===== config.mk =====
export PLATFORM = asap7
export DESIGN_NAME = score_argmax_flat
export DESIGN_NICKNAME = d
export VERILOG_FILES = /design/src/rtl/decoder_pkg.sv /design/src/rtl/score_argmax_if.sv /design/src/rtl/score_argmax_max_cmp.sv /design/src/rtl/score_argmax.sv /design/src/flat_wrapper.sv
export SDC_FILE = /design/constraint.sdc
export NUM_CORES = 1
export LEC_CHECK = 0
export BUFFER_PORTS_ARGS = -buffer_cell BUFx2_ASAP7_75t_R
export CAP_MARGIN = 20
export CORE_UTILIZATION = 30
export CORNER = TC
export DETAILED_ROUTE_END_ITERATION = 8
export HOLD_SLACK_MARGIN = 2.0
export PLACE_DENSITY_LB_ADDON = 0.3
export SLEW_MARGIN = 25
export SYNTH_ARGS = -nofsm -noshare
export SYNTH_HDL_FRONTEND = slang
export SYNTH_SLANG_ARGS = --single-unit

===== constraint.sdc =====
# times in ps, capacitances in fF
create_clock -name clk -period 340 [get_ports clk]
set_input_delay 51 -clock clk [delete_from_list [all_inputs] [get_ports clk]]
set_output_delay 51 -clock clk [all_outputs]
set_load 10 [all_outputs]

===== src/rtl/decoder_pkg.sv =====
// rtl/decoder_pkg.sv - shared Morse decoder constants, phase enum and class-to-ASCII table
package decoder_pkg;

    localparam int N_CLASSES_DEF = 27;
    localparam int SCORE_W       = 8;

    typedef enum logic {
        PH_IDLE,
        PH_ACCUM
    } phase_e;

    // Class order of the output layer: 26 letters, then space.
    localparam logic [7:0] CLASS_ASCII [0:N_CLASSES_DEF-1] = '{
        8'h41, 8'h42, 8'h43, 8'h44, 8'h45, 8'h46, 8'h47, 8'h48, 8'h49,
        8'h4A, 8'h4B, 8'h4C, 8'h4D, 8'h4E, 8'h4F, 8'h50, 8'h51, 8'h52,
        8'h53, 8'h54, 8'h55, 8'h56, 8'h57, 8'h58, 8'h59, 8'h5A, 8'h20
    };

endpackage


===== src/rtl/score_argmax_if.sv =====
// rtl/score_argmax_if.sv - score stream in / decoded symbol out; low_conf exists only with ARGMAX_CONF_EN
interface score_argmax_if
    import decoder_pkg::*;
#(
    parameter int W     = SCORE_W,
    parameter int IDX_W = $clog2(N_CLASSES_DEF)
);

    logic [W-1:0]     y;
    logic             y_ready;
    logic             clear;
    logic [IDX_W-1:0] class_idx;
    logic [W-1:0]     max_val;
    logic             done;
    logic             busy;
`ifdef ARGMAX_CONF_EN
    logic             low_conf;

    modport master (output y, y_ready, clear,
                    input  class_idx, max_val, done, busy, low_conf);
    modport slave  (input  y, y_ready, clear,
                    output class_idx, max_val, done, busy, low_conf);
`else
    modport master (output y, y_ready, clear,
                    input  class_idx, max_val, done, busy);
    modport slave  (input  y, y_ready, clear,
                    output class_idx, max_val, done, busy);
`endif

endinterface


===== src/rtl/score_argmax_max_cmp.sv =====
// rtl/score_argmax_max_cmp.sv - combinational strict-greater compare/select of a candidate against the current best
module max_cmp #(
    parameter int W     = 8,
    parameter int IDX_W = 5
) (
    input  logic [W-1:0]     cand_val,
    input  logic [IDX_W-1:0] cand_idx,
    input  logic [W-1:0]     cur_val,
    input  logic [IDX_W-1:0] cur_idx,
    output logic             cand_wins,
    output logic [W-1:0]     sel_val,
    output logic [IDX_W-1:0] sel_idx
);

    // Strictly greater, so on a tie the earlier (current) index is kept.
    always_comb begin
        cand_wins = (cand_val > cur_val);
        sel_val   = cand_wins ? cand_val : cur_val;
        sel_idx   = cand_wins ? cand_idx : cur_idx;
    end

endmodule


===== src/rtl/score_argmax.sv =====
// rtl/score_argmax.sv - serial argmax over N_CLASSES neuron scores; ARGMAX_CONF_EN adds second-max low_conf flag
module score_argmax
    import decoder_pkg::*;
#(
    parameter int N_CLASSES = N_CLASSES_DEF,
    parameter int W         = SCORE_W,
    parameter int IDX_W     = $clog2(N_CLASSES),
    parameter int MARGIN    = 4
) (
    input  logic               clk,
    input  logic               reset,
    score_argmax_if.slave      bus
);

    localparam logic [IDX_W-1:0] LAST_IDX = IDX_W'(N_CLASSES - 1);

    logic [IDX_W-1:0] count_q, count_d;
    logic [W-1:0]     run_max_q, run_max_d;
    logic [IDX_W-1:0] run_idx_q, run_idx_d;
    logic [IDX_W-1:0] class_idx_q, class_idx_d;
    logic [W-1:0]     max_val_q, max_val_d;
    logic             done_q, done_d;
    logic             busy_q, busy_d;

    phase_e           phase;
    logic             cand_wins;
    logic [W-1:0]     cmp_val, new_max;
    logic [IDX_W-1:0] cmp_idx, new_idx;

    assign phase = (count_q == '0) ? PH_IDLE : PH_ACCUM;

    max_cmp #(.W(W), .IDX_W(IDX_W)) u_max (
        .cand_val  (bus.y),
        .cand_idx  (count_q),
        .cur_val   (run_max_q),
        .cur_idx   (run_idx_q),
        .cand_wins (cand_wins),
        .sel_val   (cmp_val),
        .sel_idx   (cmp_idx)
    );

    // The first score of a frame always loads, even when it is zero.
    assign new_max = (phase == PH_IDLE) ? bus.y : cmp_val;
    assign new_idx = (phase == PH_IDLE) ? '0    : cmp_idx;

`ifdef ARGMAX_CONF_EN
    logic [W-1:0]     run_second_q, run_second_d;
    logic [W-1:0]     sec_val, new_second;
    logic             low_conf_q, low_conf_d;
    logic             sec_wins_unused;
    logic [IDX_W-1:0] sec_idx_unused;
    logic [W:0]       gap;

    max_cmp #(.W(W), .IDX_W(IDX_W)) u_second (
        .cand_val  (bus.y),
        .cand_idx  (count_q),
        .cur_val   (run_second_q),
        .cur_idx   (count_q),
        .cand_wins (sec_wins_unused),
        .sel_val   (sec_val),
        .sel_idx   (sec_idx_unused)
    );

    // A displaced maximum drops to second; otherwise y competes with the old second.
    assign new_second = (phase == PH_IDLE) ? '0 : (cand_wins ? run_max_q : sec_val);
    assign gap        = {1'b0, new_max} - {1'b0, new_second};
    assign bus.low_conf = low_conf_q;
`else
    localparam int margin_unused = MARGIN;
`endif

    always_comb begin
        count_d     = count_q;
        run_max_d   = run_max_q;
        run_idx_d   = run_idx_q;
        class_idx_d = class_idx_q;
        max_val_d   = max_val_q;
        done_d      = 1'b0;
`ifdef ARGMAX_CONF_EN
        run_second_d = run_second_q;
        low_conf_d   = low_conf_q;
`endif
        if (bus.clear) begin
            count_d   = '0;
            run_max_d = '0;
            run_idx_d = '0;
`ifdef ARGMAX_CONF_EN
            run_second_d = '0;
`endif
        end else if (bus.y_ready) begin
            run_max_d = new_max;
            run_idx_d = new_idx;
`ifdef ARGMAX_CONF_EN
            run_second_d = new_second;
`endif
            if (count_q == LAST_IDX) begin
                count_d     = '0;
                class_idx_d = new_idx;
                max_val_d   = new_max;
                done_d      = 1'b1;
`ifdef ARGMAX_CONF_EN
                low_conf_d  = (gap < (W+1)'(MARGIN));
`endif
            end else begin
                count_d = count_q + 1'b1;
            end
        end
        busy_d = (count_d != '0);
    end

    always_ff @(posedge clk) begin
        if (reset) begin
            count_q     <= '0;
            run_max_q   <= '0;
            run_idx_q   <= '0;
            class_idx_q <= '0;
            max_val_q   <= '0;
            done_q      <= 1'b0;
            busy_q      <= 1'b0;
`ifdef ARGMAX_CONF_EN
            run_second_q <= '0;
            low_conf_q   <= 1'b0;
`endif
        end else begin
            count_q     <= count_d;
            run_max_q   <= run_max_d;
            run_idx_q   <= run_idx_d;
            class_idx_q <= class_idx_d;
            max_val_q   <= max_val_d;
            done_q      <= done_d;
            busy_q      <= busy_d;
`ifdef ARGMAX_CONF_EN
            run_second_q <= run_second_d;
            low_conf_q   <= low_conf_d;
`endif
        end
    end

    assign bus.class_idx = class_idx_q;
    assign bus.max_val   = max_val_q;
    assign bus.done      = done_q;
    assign bus.busy      = busy_q;

endmodule


===== src/flat_wrapper.sv =====
// flat-port wrapper written by rule: the top's interface ports become plain ports
module score_argmax_flat import decoder_pkg::*;
#(
    parameter int N_CLASSES = N_CLASSES_DEF,
    parameter int W         = SCORE_W,
    parameter int IDX_W     = $clog2(N_CLASSES),
    parameter int MARGIN    = 4
)
  (clk, reset, bus_y, bus_y_ready, bus_clear, bus_class_idx, bus_max_val, bus_done, bus_busy);
  score_argmax_if #(.W(W), .IDX_W(IDX_W)) bus_i ();
  input  logic clk;
  input  logic reset;
  input wire logic [$bits(bus_i.y)-1:0] bus_y;
  input wire logic [$bits(bus_i.y_ready)-1:0] bus_y_ready;
  input wire logic [$bits(bus_i.clear)-1:0] bus_clear;
  output wire logic [$bits(bus_i.class_idx)-1:0] bus_class_idx;
  output wire logic [$bits(bus_i.max_val)-1:0] bus_max_val;
  output wire logic [$bits(bus_i.done)-1:0] bus_done;
  output wire logic [$bits(bus_i.busy)-1:0] bus_busy;
  assign bus_i.y = bus_y;
  assign bus_i.y_ready = bus_y_ready;
  assign bus_i.clear = bus_clear;
  assign bus_class_idx = bus_i.class_idx;
  assign bus_max_val = bus_i.max_val;
  assign bus_done = bus_i.done;
  assign bus_busy = bus_i.busy;
  score_argmax #(.N_CLASSES(N_CLASSES), .W(W), .IDX_W(IDX_W), .MARGIN(MARGIN)) u_core (.clk(clk), .reset(reset), .bus(bus_i));
endmodule

# == Word-level counts from Yosys, hierarchy flattened ==
# Cells that the tools add are included.
# op_classes
addsub,1
mul,0
div,0
order_cmp,1
eq_ne,1
shifts,0
mux,8
bitwise_logic,2
n_reduce_logical,5
# op_table
operator,count
5-bit 2-to-1 mux,5
8-bit 2-to-1 mux,2
8-bit > comparator,1
5-bit by 1-bit adder with 5-bit output (second input constant),1
5-bit equality test (second input constant),1
5-bit logical NOT,1
5-bit nonzero test,1
3-bit AND reduction,1
3-bit OR reduction,1
1-bit NOT,2
2-bit OR reduction,1
1-bit 2-to-1 mux,1
# word_totals
register_bits,33
latchBits,0
ramBits,0
rom_bits,0
inputBits,12
output_inout_bits,15
word_cells,25
n_memories,0

# == Depth between registers and ports, before layout ==
# Gate-level depths: netlist (run 1).
# depth
depth_word,5
ltp_mapped,7

# == Cells and area by module ==
# From an unflattened synthesis (run 1), not the netlist that was laid out.
# hier_totals
hier_cells,224
hier_area_um2,29.218
# by_module_without_submodules
mod,n_inst,cells_per_inst,area_each_um2,seq_area_each_um2
score_argmax,1,162,22.293,9.623
max_cmp,1,62,6.926,0.000

# == Worst setup path before layout (run 1) ==
# Ideal clock, no wire load.
# synth_timing
path_type,register -> register
startpoint,reg u_core.run_max_q[3]
endpoint,reg u_core.run_idx_q[0]
arrival_ps,276.1
setup_slack_ps,43.1
path_stages_with_launch,8
synth_period_minus_slack_ps,296.9
path_cell_list,DFFHQNx1 > XNOR2x2 > OR5x1 > OR3x1 > OA21x2 > BUFx6f > AO221x1 > AOI21x1
# synth_via
elab_chain_cells,3
# synth_lines
element,line_no,rtl
start: declaration,score_argmax.sv:18,"logic [W-1:0] run_max_q, run_max_d;"
start signal: assignment,score_argmax.sv:126,run_max_q <= run_max_d;
8-bit > comparator,score_argmax_max_cmp.sv:17,cand_wins = (cand_val > cur_val);
5-bit 2-to-1 mux,score_argmax_max_cmp.sv:19,sel_idx = cand_wins ? cand_idx : cur_idx;
5-bit 2-to-1 mux,score_argmax.sv:44,assign new_idx = (phase == PH_IDLE) ? '0 : cmp_idx;
end signal: assignment,score_argmax.sv:127,run_idx_q <= run_idx_d;
end: declaration,score_argmax.sv:19,"logic [IDX_W-1:0] run_idx_q, run_idx_d;"
# No other way between the ends.
# A chain may end at the register's enable or synchronous reset.

# == Worst setup path after layout (run 1) ==
# layout_timing
startpoint,reg u_core.count_q[2]
endpoint,reg u_core.max_val_q[2] (netlist: u_core.bus.max_val[2])
# layout_via
elab_chain_cells,2
elab_cells_between_ends,4
cone_classes,eq/ne (1); mux (1); reduce/logical (2)
# layout_lines
element,line_no,rtl
start: declaration,score_argmax.sv:17,"logic [IDX_W-1:0] count_q, count_d;"
start signal: assignment,score_argmax.sv:125,count_q <= count_d;
5-bit equality test / 5-bit logical NOT (equally long branches),"score_argmax.sv:96, score_argmax.sv:30",
3-bit AND reduction (no line) / 8-bit 2-to-1 mux (equally long branches),n/a,
end signal: assignment,score_argmax.sv:129,max_val_q <= max_val_d;
end: declaration,score_argmax.sv:21,"logic [W-1:0] max_val_q, max_val_d;"
# Parallel ways exist; a longest one is shown, timed or not.

==> results of run 1 <==
-- synthesized netlist by cell type (4+ instances only) --
cell type,instances,area share
AND3x1_ASAP7_75t_R,9,0.030
AO21x1_ASAP7_75t_R,15,0.049
BUFx2_ASAP7_75t_R,8,0.022
AND4x1_ASAP7_75t_R,9,0.035
AO21x2_ASAP7_75t_R,4,0.015
AOI211x1_ASAP7_75t_R,5,0.033
OAI21x1_ASAP7_75t_R,4,0.018
OR3x1_ASAP7_75t_R,21,0.069
DFFHQNx1_ASAP7_75t_R,33,0.36
AND3x2_ASAP7_75t_R,8,0.031
INVx1_ASAP7_75t_R,25,0.041
AOI21x1_ASAP7_75t_R,12,0.053
AND2x2_ASAP7_75t_R,15,0.049
OR2x2_ASAP7_75t_R,5,0.016
NAND2x1_ASAP7_75t_R,4,0.013
NOR2x1_ASAP7_75t_R,6,0.020
-- worst max path at each step --
stage                        start               endpoint  slack [ps]  cells past startpoint
2_1_floorplan  u_core.run_max_q[3]    u_core.run_idx_q[0]          43                      7
3_3_place_gp              bus_y[4]    u_core.run_max_q[0]          21                      8
3_5_place_dp              bus_y[4]    u_core.run_max_q[0]          22                      8
4_1_cts          u_core.count_q[2]  u_core.bus.max_val[1]          27                      6
5_1_grt          u_core.count_q[2]  u_core.bus.max_val[2]          11                      6
6_report         u_core.count_q[2]  u_core.bus.max_val[2]          22                      6
-- state kept, by name, indices dropped and copies added, names as in the netlist --
register and flops:
u_core.bus.busy 1, u_core.bus.class_idx 5, u_core.bus.done 1, u_core.bus.max_val 8, u_core.count_q 5, u_core.run_idx_q 5
u_core.run_max_q 8
-- metal layers --
metal  share of wire  routed length (um)  up-vias
M7                 0                   0        -
M6                 0                   0        0
M5             0.038                  19        0
M4             0.065                  32       17
M3              0.43                 211       77
M2              0.47                 231      979
M1                 -                   -      794
-- cell type report --
| type | count | share of cell area |
|---|---|---|
| Clock inverter | 1 | 0.00232 |
| Timing Repair Buffer | 39 | 0.0983 |
| Inverter | 25 | 0.0348 |
| Multi-Input combinational cell | 141 | 0.478 |
| Sequential cell | 33 | 0.306 |
| Clock buffer | 7 | 0.0176 |
| Tap cell | 68 | 0.0631 |
-- per-stage QoR --
step | hold slack (ps) | util
after floorplan | 56.3 | -
after global placement | 58.8 | 0.359
after detailed placement | 59.6 | 0.359
after CTS | 32.4 | 0.367
after global routing | 31.1 | 0.367
final | 34.4 | 0.367
-- cell families after synthesis --
kind of cell,Yosys count,synth area share
xor+xnor,6,0.0378
fa+ha+maj,1,0.00493
flops,33,0.362
simple gates,85,0.300
buf+inv,35,0.0740
compound gates,49,0.222
-- power groups by stage --
| stage | registers, mW | clock network (mW) | logic [mW] |
|---|---|---|---|
| floorplan | 0.122 | 0 | 0.0210 |
| global placement | 0.122 | 0 | 0.0289 |
| detailed placement | 0.122 | 0 | 0.0288 |
| CTS | 0.117 | 0.0652 | 0.0289 |
| global route | 0.117 | 0.0687 | 0.0302 |
| finish | 0.117 | 0.0641 | 0.0287 |
-- cells in the final DEF (no fill, tap or decap), types with 2 or more instances in the layout --
cell type / Yosys / layout
OA21x2_ASAP7_75t_R: 2 / 2
BUFx3_ASAP7_75t_R: 0 / 12
AND3x1_ASAP7_75t_R: 9 / 9
NAND2x1_ASAP7_75t_R: 4 / 4
AO21x1_ASAP7_75t_R: 15 / 15
BUFx2_ASAP7_75t_R: 8 / 32
OAI21x1_ASAP7_75t_R: 4 / 4
XNOR2x1_ASAP7_75t_R: 3 / 3
AOI211x1_ASAP7_75t_R: 5 / 5
DFFHQNx1_ASAP7_75t_R: 33 / 33
INVx1_ASAP7_75t_R: 25 / 25
NOR2x1_ASAP7_75t_R: 6 / 6
AO21x2_ASAP7_75t_R: 4 / 4
XNOR2x2_ASAP7_75t_R: 3 / 3
AND2x2_ASAP7_75t_R: 15 / 15
AOI21x1_ASAP7_75t_R: 12 / 12
OR2x2_ASAP7_75t_R: 5 / 5
AOI221x1_ASAP7_75t_R: 3 / 3
AND3x2_ASAP7_75t_R: 8 / 8
OR3x1_ASAP7_75t_R: 21 / 21
OR5x1_ASAP7_75t_R: 3 / 3
AND4x1_ASAP7_75t_R: 9 / 9
==> summary.md, run 1 <==
| Metric | Value |
|---|---|
| Maximum buffer depth of the clock tree | `2` |
| Area of the die | `130 um2` |
| Source of the worst hold timing path | `reset` |
| Mean instance size in the synthesized netlist | `0.127 um2` |
| Class of the most critical hold timing path | `in2reg` |
| GPL Wtd Cong | `0.518` |
| Number of levels the H-tree was split into | `2` |
| Count of buffering cells on the critical path with inverters included | `1` |
| Clk network pwr share | `0.306` |
| Worst reg-to-reg setup slack | `22 ps` |
| Kind of launch point of the worst setup path | `register` |
| Endpoint required time on the critical path | `380 ps` |
| Post-route minimum period | `318 ps` |
| Setup-violating endpoint count in the final report | `0` |
| TritonCTS clock tree | `done` |
| Outcome | `completed` |
| Delay contributed by the slowest stage of the critical path | `72 ps` |
| Grt M3 use | `0.0819` |
| Sw Share | `0.271` |
| Post-route setup slack | `21.6 ps` |
| Number of buffers added on ports | `26` |
| Reg power frac | `0.557` |
| Number of clock buffers inserted by TritonCTS | `5` |
| Via Count | `1867` |
| Number of nets with antenna violations after routing | `0` |
| Total of warnings raised by yosys | `1` |
| DRT iter0 DRCs | `26` |
| Via count of the first global-routing pass | `1765` |
| Capture point of the worst reg-to-reg path | `u_core.bus.max_val[2]` |
| Combinational share of power | `0.137` |
| Worst-path cell chain | `BUFx3, NAND2x1, OR5x1, OR2x2, AOI21x1, AND3x2` |
| Total count of max-transition violations in the final report | `0` |
| Global Route M2 Usage | `0.122` |
| Vert. Die Dim | `11.4 um` |
| # resized after CTS | `0` |
| Internal power | `153 uW` |
| Top-Level Pins | `27` |
| Synthesized instance count | `209` |
| Total Neg Setup Slack | `0 ps` |
| Unrepaired setup endpoints after global routing | `false` |
| M4 Use GR | `0.0132` |
| Pin count of the biggest net entering global routing | `31` |
| Post-synthesis net count | `221` |
| Post-synthesis async set-or-reset flop share | `0` |
| Max-Cap Viols | `0` |
| CP delay by family, top | `simple AND/OR/NAND/NOR gates` |
| Post-placement cell count | `306` |
| Max-slew headroom at the worst pin | `0.618` |
| Vias per std cell | `5.95` |
| Number of nets in the finished design | `257` |
| Filler cells | `437` |
| Data arrival time of the worst path | `358 ps` |
| GRT Max-Usage Layer | `M2` |
| Sequential area share after synthesis | `0.362` |
| Power per Cell Area | `6670 nW/um2` |
| Clk sinks | `33` |
| Drt wl/cell | `1.57 um` |
| Slowest cell on the critical path | `DFFHQNx1_ASAP7_75t_R` |
| Total Power Consumption | `210 uW` |
| First-pass detailed-route iteration total | `2` |
| Number of different library cells in the post-synthesis netlist | `32` |
| Area post-placement | `30.8 um2` |
| Aggregate routed wire length | `494 um` |
| Chip Width | `11.4 um` |
| Post-CTS clock slew at the launch and capture registers of the worst setup and hold paths | `35 ps` |
| Grt ovf | `0` |
| Ant diodes | `0` |
| Largest fanout on the critical path | `30` |
| Core region area | `85.8 um2` |
| HPWL after DPL | `385 um` |
| Starting Density | `0.310` |
| Post-CTS Repair Setup Buffers | `0` |
| Net switching component of the power | `56.9 uW` |
| DRC Markers | `0` |
| R2R cell count | `6` |
| Launch point of the worst reg-to-reg path | `u_core.count_q[2]` |
| Hold-critical path depth | `2` |
| Setup clock skew after layout | `6.25 ps` |
| Hold buffer count at cts | `0` |
| Worst VDD drop | `1.41 mV` |
| Fmax | `3140 MHz` |
| Sort of element at the end of the critical path | `register` |
| Final count of hold timing violations | `0` |
| Leakage power summed over all cells | `28.2 nW` |
| Footprint of the multi-input gates | `15.0 um2` |
| Capture endpoint of the worst hold path | `u_core.bus.class_idx[4]` |
| Clock insertion delay at the later pin of the skew report | `53 ps` |
| Area growth from synthesis to layout | `18.1%` |
| GRT Resource Usage Total | `0.0479` |
| Non-Filler Cell Area, Final | `31.4 um2` |
| Area of the mapped netlist | `26.6 um2` |
| Post-route clock period utilization | `0.936` |
| Global-route wire length before repair | `825 um` |
| Most used DFF post-synth | `DFFHQNx1_ASAP7_75t_R` |
| Worst slew pin tran | `122 ps` |
| CTS root buf | `BUFx2_ASAP7_75t_R` |
| # rows | `34` |
| Post-layout instance count excluding filler cells | `314` |
| Proportion of layout cells with a drive suffix above 1 | `0.362` |
| Worst setup path category | `reg2reg` |
| Number of synthesized register bits | `33` |
| Sequential standard cell area | `9.62 um2` |
| Worst slack at placement | `21.5 ps` |
No activity file was read; power rests on OpenSTA's default activity.
==> run 2: changes to the inputs <==
Settings changed: ABC_AREA from default to 1.
==> run 2 against run 1 <==
Against the previous run: synthesized area increased by 13%; routed wire length grew 6.7%; critical path depth up 4; total power up 17%; sequential power hardly changed; hold slack better by 5.0 ps; maximum frequency is 0.55% higher; clock power up 21%; die area up 10%; final area up 11%; clock skew shrank 0.25 ps; sequential share of layout area shrank 3.0 points; critical endpoint is now u_core.run_max_q[4]; largest power group unchanged.
==> summary.md, run 2 <==
| Metric | Value |
|---|---|
| Maximum buffer depth of the clock tree | `2 (unchanged)` |
| Share of the synthesized area in the top cell type | `0.321 (-0.0405)` |
| Final count of hold timing violations | `0 (unchanged)` |
| Fmax | `3160 MHz (+0.55%)` |
| Number of buffers added on ports | `26 (unchanged)` |
| Post-layout instance count excluding filler cells | `355 (+13%)` |
| Top-Level Pins | `27 (unchanged)` |
| Chip Width | `12.0 um (+5.0%)` |
| Post-route minimum period | `317 ps (-1.73 ps)` |
| Slowest cell on the critical path | `DFFHQNx1_ASAP7_75t_R` |
| Worst VDD drop | `1.95 mV (+38%)` |
| Unrepaired setup endpoints after global routing | `false` |
| GRT Resource Usage Total | `0.0474 (-0.000553)` |
| Area post-placement | `34.0 um2 (+10%)` |
| Pin count of the biggest net entering global routing | `20 (-35%)` |
| Ant diodes | `0 (unchanged)` |
| Post-synthesis async set-or-reset flop share | `0 (unchanged)` |
| Worst setup path category | `reg2reg` |
| Outcome | `completed` |
| Synthesized instance count | `249 (+19%)` |
| Aggregate routed wire length | `527 um (+6.7%)` |
| CTS root buf | `BUFx2_ASAP7_75t_R` |
| Post-route clock period utilization | `0.931 (-0.00508)` |
| Number of clock buffers inserted by TritonCTS | `5 (unchanged)` |
| GPL Wtd Cong | `0.539 (+4.0%)` |
| Number of nets with antenna violations after routing | `0 (unchanged)` |
| Most used standard cell by instance count after synthesis | `INVx1_ASAP7_75t_R` |
| Global-route wire length before repair | `912 um (+11%)` |
| Post-CTS clock slew at the launch and capture registers of the worst setup and hold paths | `34 ps (about the same)` |
| Total of warnings raised by yosys | `1 (unchanged)` |
| Clk sinks | `33 (unchanged)` |
| Area growth from synthesis to layout | `16.2%` |
| Post-synthesis net count | `261 (+18%)` |
| Leakage power summed over all cells | `28.9 nW (+2.4%)` |
| Vert. Die Dim | `12.0 um (+5.0%)` |
| Post-CTS Repair Setup Buffers | `0 (unchanged)` |
| Worst slack at placement | `27.4 ps (+5.92 ps)` |
| Mean instance size in the synthesized netlist | `0.120 um2 (-5.5%)` |
| Setup-violating endpoint count in the final report | `0 (unchanged)` |
| Drt wl/cell | `1.48 um (-5.6%)` |
| Max-Cap Viols | `0 (unchanged)` |
| Most used DFF post-synth | `DFFHQNx1_ASAP7_75t_R` |
| Area leader, netlist | `DFFHQNx1_ASAP7_75t_R` |
| Post-route setup slack | `23.4 ps (+1.73 ps)` |
| Clock insertion delay at the later pin of the skew report | `52 ps (about the same)` |
| Leading cell types by total area after synthesis | `DFFHQNx1_ASAP7_75t_R (32%), AOI21x1_ASAP7_75t_R (13%), NAND2x1_ASAP7_75t_R (11%)` |
| Filler cells | `502 (+15%)` |
| Non-Filler Cell Area, Final | `34.8 um2 (+11%)` |
| Power per Cell Area | `7050 nW/um2 (+5.8%)` |
| Footprint of the multi-input gates | `17.6 um2 (+17%)` |
| Total Neg Setup Slack | `0 ps (unchanged)` |
| Worst-path cell chain | `NAND2x1, INVx1, NOR2x1, NAND2x1, NOR2x1, NAND2x1, AOI21x1, NAND2x1, NAND2x1, AOI21x1` |
| First-pass detailed-route iteration total | `2 (unchanged)` |
| Starting Density | `0.310 (about the same)` |
| Class of the most critical hold timing path | `in2reg` |
| # resized after CTS | `0 (unchanged)` |
| DRC Markers | `0 (unchanged)` |
| Area of the mapped netlist | `30.0 um2 (+13%)` |
| Via count of the first global-routing pass | `2023 (+15%)` |
| Vias per std cell | `5.67 (-4.6%)` |
| Kind of launch point of the worst setup path | `register` |
| Grt ovf | `0 (unchanged)` |
| Sequential area share after synthesis | `0.321 (-0.0405)` |
| Max-slew headroom at the worst pin | `0.587 (-0.0308)` |
| DRT iter0 DRCs | `9 (-65%)` |
| Sort of element at the end of the critical path | `register` |
| HPWL after DPL | `410 um (+6.5%)` |
| Total count of max-transition violations in the final report | `0 (unchanged)` |
| Most common cell type on the critical path | `NAND2x1_ASAP7_75t_R` |
| Number of different library cells in the post-synthesis netlist | `24 (-25%)` |
| Data arrival time of the worst path | `355 ps (-4 ps)` |
| TritonCTS clock tree | `done` |
| Post-placement cell count | `347 (+13%)` |
| Largest fanout on the critical path | `12 (-60%)` |
| Core region area | `96.6 um2 (+13%)` |
| Number of levels the H-tree was split into | `2 (unchanged)` |
| Number of synthesized register bits | `33 (unchanged)` |
| Setup clock skew after layout | `6.00 ps (-0.253 ps)` |
| Sequential standard cell area | `9.62 um2 (unchanged)` |
| Via Count | `2013 (+7.8%)` |
| # rows | `36 (+5.9%)` |
| Proportion of layout cells with a drive suffix above 1 | `0.237 (-0.125)` |
| Leading cell types by count after synthesis | `INVx1_ASAP7_75t_R (40), NAND2x1_ASAP7_75t_R (39), AOI21x1_ASAP7_75t_R (34)` |
| Hold buffer count at cts | `0 (unchanged)` |
| Delay contributed by the slowest stage of the critical path | `73 ps (about the same)` |
| Leading cell type in the layout, fill and taps excluded | `INVx1_ASAP7_75t_R` |
| Worst slack on hold paths | `39.4 ps (+5.03 ps)` |
| Number of nets in the finished design | `294 (+14%)` |
| Endpoint required time on the critical path | `378 ps (-2 ps)` |
| Top library cells by usage in the layout, fill and taps aside | `INVx1_ASAP7_75t_R (40), NAND2x1_ASAP7_75t_R (39), AOI21x1_ASAP7_75t_R (34), DFFHQNx1_ASAP7_75t_R (33), BUFx2_ASAP7_75t_R (31)` |
| Worst slew pin tran | `132 ps (+9.84 ps)` |
| Area of the die | `144 um2 (+10%)` |
==> run 2: cell types whose count changed after synthesis, moves of 9 or more <==
| cell | change |
|---|---|
| AO21x1_ASAP7_75t_R | +13 |
| NAND2x1_ASAP7_75t_R | +35 |
| OAI21x1_ASAP7_75t_R | +15 |
| AND4x1_ASAP7_75t_R | -9 |
| INVx1_ASAP7_75t_R | +15 |
| OR3x1_ASAP7_75t_R | -19 |
| AND2x2_ASAP7_75t_R | -10 |
| AOI21x1_ASAP7_75t_R | +22 |
==> run 2: cell families (layout without fill, tap and decap cells) <==
group / Yosys count / after routing / synth area share
flip-flops: 33 / 33 / 0.321
XOR/XNOR: 12 / 12 / 0.0647
buffers and inverters: 52 / 86 / 0.0910
AO/OA/AOI/OAI: 81 / 81 / 0.288
AND/OR/NAND/NOR: 71 / 71 / 0.235
==> run 2: worst paths after layout <==
kind                            cells after the start  slack, ps                 endpoint                    start
worst max register to register                     10         23      u_core.run_max_q[4]      u_core.run_max_q[1]
worst min register to register                      2         66  u_core.bus.class_idx[3]  u_core.bus.class_idx[3]
worst max-delay path                               10         23      u_core.run_max_q[4]      u_core.run_max_q[1]
worst min-delay path                                4         39        u_core.count_q[1]                bus_clear
==> run 2: worst max-delay path: cells and delay by family, from the launching register on <==
kind / cells / cell delay (ps)
AND/OR/NAND/NOR: 7 / 145
flip-flops: 1 / 73
AO/OA/AOI/OAI: 2 / 66
buffers and inverters: 1 / 14
==> run 2: cell type report <==
class / count / share of cell area
repair buffers: 37 / 0.0821
clock buffers: 8 / 0.0230
flip-flops and latches: 33 / 0.276
well taps: 72 / 0.0603
multi-input cells: 164 / 0.506
inverters: 41 / 0.0519
==> run 2: report_power, final <==
group | internal, mW | leakage (nW) | switching [mW] | total [mW]
clock | 0.0379 | 0.921 | 0.0396 | 0.0774
sequential | 0.117 | 7.28 | 0.00208 | 0.119
combinational | 0.0188 | 20.7 | 0.0304 | 0.0492
==> run 2: per-stage QoR <==
stage / power (mW) / util
after floorplan: 0.165 / -
after global placement: 0.173 / 0.352
after detailed placement: 0.173 / 0.352
after CTS: 0.247 / 0.360
after global routing: 0.252 / 0.360
final: 0.245 / 0.360
==> run 2: per-layer routing <==
layer	GRT usage	vias up	share of wire	routed length [um]
M6	0	0	0	0
M3	0.0920	52	0.48	251
M2	0.109	1088	0.45	235
M7	0	-	0	0
M1	-	851	-	-
M5	0.0137	0	0.032	17
M4	0.0163	22	0.040	21
==> run 3: changes to the inputs <==
Clock period 340 ps to 300 ps, I/O delays scaled along.
==> run 3 against run 2 <==
Against the previous run: sequential power increased by 13%; sequential share of layout area decreased by 0.18 points; global-route usage decreased by 0.14 points; largest cell class unchanged.
==> summary.md, run 3 (synthesis results as in run 2) <==
| Metric | Value |
|---|---|
| Outcome | `completed` |
| Number of clock buffers inserted by TritonCTS | `5 (unchanged)` |
| Chip Width | `12.0 um (unchanged)` |
| Kind of launch point of the worst setup path | `register` |
| M3 routed wirelength | `239 um (-4.8%)` |
| Max-slew headroom at the worst pin | `0.693 (+0.105)` |
| Worst-path cell chain | `XOR2x2, NAND3x1, NOR2x1, NAND2x1, AOI21x1, BUFx6f, NAND2x1, NAND2x1, AOI21x1` |
| GPL Wtd Cong | `0.520 (-3.5%)` |
| Area growth from synthesis to layout | `17.1%` |
| First-pass detailed-route iteration total | `2 (unchanged)` |
| Total Power Consumption | `279 uW (+14%)` |
| Area of the die | `144 um2 (unchanged)` |
| Length of routed wiring on M2 | `237 um (+0.85%)` |
| Starting Density | `0.310 (unchanged)` |
| Post-route minimum period | `290 ps (-26.6 ps)` |
| DRT iter0 DRCs | `40 (+31)` |
| Max-Cap Viols | `0 (unchanged)` |
| TritonCTS clock tree | `done` |
| Total count of max-transition violations in the final report | `0 (unchanged)` |
| Filler cells | `508 (+1.2%)` |
| Leakage power summed over all cells | `29.7 nW (+2.7%)` |
| Class of the most critical hold timing path | `in2reg` |
| Core region area | `96.6 um2 (unchanged)` |
| Endpoint required time on the critical path | `338 ps (-40 ps)` |
| Footprint of the multi-input gates | `17.6 um2 (unchanged)` |
| Number of nets with antenna violations after routing | `0 (unchanged)` |
| Setup-violating endpoint count in the final report | `0 (unchanged)` |
| Final count of hold timing violations | `0 (unchanged)` |
| Pin count of the biggest net entering global routing | `20 (unchanged)` |
| Post-CTS clock slew at the launch and capture registers of the worst setup and hold paths | `33 ps (about the same)` |
| Non-Filler Cell Area, Final | `35.1 um2 (+0.80%)` |
| Slowest cell on the critical path | `DFFHQNx2_ASAP7_75t_R` |
| Via count of the first global-routing pass | `1868 (-7.7%)` |
| Vert. Die Dim | `12.0 um (unchanged)` |
| # rows | `36 (unchanged)` |
| Leading cell type in the layout, fill and taps excluded | `INVx1_ASAP7_75t_R` |
| Most common cell type on the critical path | `NAND2x1_ASAP7_75t_R` |
| Worst VDD drop | `1.75 mV (-10%)` |
| CTS root buf | `BUFx2_ASAP7_75t_R` |
| Power per Cell Area | `7950 nW/um2 (+13%)` |
| Largest fanout on the critical path | `12 (unchanged)` |
| Detailed-routed wire length on M4 | `21 um (unchanged)` |
| Aggregate routed wire length | `517 um (-1.9%)` |
| Ant diodes | `0 (unchanged)` |
| Hold buffer count at cts | `0 (unchanged)` |
| Top-Level Pins | `27 (unchanged)` |
| Top library cells by usage in the layout, fill and taps aside | `INVx1_ASAP7_75t_R (40), NAND2x1_ASAP7_75t_R (39), AOI21x1_ASAP7_75t_R (34), DFFHQNx1_ASAP7_75t_R (32), BUFx2_ASAP7_75t_R (31)` |
| Data arrival time of the worst path | `328 ps (-27 ps)` |
| Fmax | `3450 MHz (+9.2%)` |
| Clock insertion delay at the later pin of the skew report | `52 ps (about the same)` |
| GRT Resource Usage Total | `0.0460 (-0.00137)` |
| Total Neg Setup Slack | `0 ps (unchanged)` |
| Delay contributed by the slowest stage of the critical path | `81 ps (+8 ps)` |
| Sequential standard cell area | `9.64 um2 (+0.15%)` |
| Global-route wire length before repair | `864 um (-5.3%)` |
| Number of nets in the finished design | `295 (+0.34%)` |
| Worst reg-to-reg setup slack | `10 ps (-13 ps)` |
| Vias per std cell | `5.40 (-4.7%)` |
| DRC Markers | `0 (unchanged)` |
| Number of levels the H-tree was split into | `2 (unchanged)` |
| Area post-placement | `33.9 um2 (-0.17%)` |
| Number of buffers added on ports | `26 (unchanged)` |
| Post-route clock period utilization | `0.967 (+0.0354)` |
| Via Count | `1924 (-4.4%)` |
| Proportion of layout cells with a drive suffix above 1 | `0.243 (+0.00621)` |
| Unrepaired setup endpoints after global routing | `false` |
| Sort of element at the end of the critical path | `register` |
| Maximum buffer depth of the clock tree | `2 (unchanged)` |
| Worst slew pin tran | `98.4 ps (-33.7 ps)` |
| HPWL after DPL | `403 um (-1.8%)` |
| Grt ovf | `0 (unchanged)` |
| Worst setup path category | `reg2reg` |
| Setup clock skew after layout | `5.14 ps (-0.860 ps)` |
| Clk sinks | `33 (unchanged)` |
| Drt wl/cell | `1.45 um (-2.2%)` |
-- run 3: changes by cell type in the layout (fill, tap and decap cells not counted) --
cell	before	now
BUFx6f_ASAP7_75t_R	0	3
BUFx3_ASAP7_75t_R	11	9
DFFHQNx2_ASAP7_75t_R	0	1
DFFHQNx1_ASAP7_75t_R	33	32
-- run 3: timing repair --
action                     in CTS  in global routing
resized for setup               0                  1
setup endpoints to repair       0                  8
setup buffers                   0                  3
-- run 3: through the flow --
step | setup slack (ps) | util | instances | hold slack, ps
floorplan | 12.5 | - | 249 | 64.4
global placement | 13.2 | 0.351 | 345 | 66.0
detailed placement | 9.13 | 0.351 | 345 | 66.3
CTS | 5.73 | 0.360 | 353 | 31.4
global route | 0.0291 | 0.363 | 356 | 29.6
finish | 10.0 | 0.363 | 356 | 30.5
-- run 3: path summary, 6_finish.rpt --
path,startpoint,cells after the start,endpoint
worst max-delay path,u_core.run_max_q[3],9,u_core.run_max_q[2]
worst min-delay path,bus_clear,4,u_core.count_q[1]
worst max register to register,u_core.run_max_q[3],9,u_core.run_max_q[2]
worst min register to register,u_core.bus.class_idx[2],2,u_core.bus.class_idx[2]
-- run 3: report_power, final --
| part | internal [mW] | switching, mW | total (mW) |
|---|---|---|---|
| Clock | 0.0429 | 0.0452 | 0.0881 |
| Sequential | 0.132 | 0.00315 | 0.135 |
| Combinational | 0.0217 | 0.0336 | 0.0553 |
-- run 3: critical path, delay by kind of cell, from the launching register on --
kind / cells / cell delay, ps
buffers and inverters: 1 / 27
DFF: 1 / 81
AOI/OAI and AO/OA: 2 / 30
and+or+nand+nor: 5 / 96
xor gates and xnor gates: 1 / 40
-- run 3: metal layers --
layer,part of all wire,vias up,GRT usage
M1,-,854,-
M2,0.46,998,0.104
M3,0.46,51,0.0889
M4,0.041,21,0.0155
M5,0.035,0,0.0157
M6,0,0,0
M7,0,-,0
-- run 3: cell type report --
| class | count | area share |
|---|---|---|
| inverter | 41 | 0.0515 |
| sequential | 33 | 0.275 |
| clock buffer | 8 | 0.0229 |
| multi-input combinational | 164 | 0.502 |
| tap | 72 | 0.0599 |
| timing repair buffer | 38 | 0.0889 |
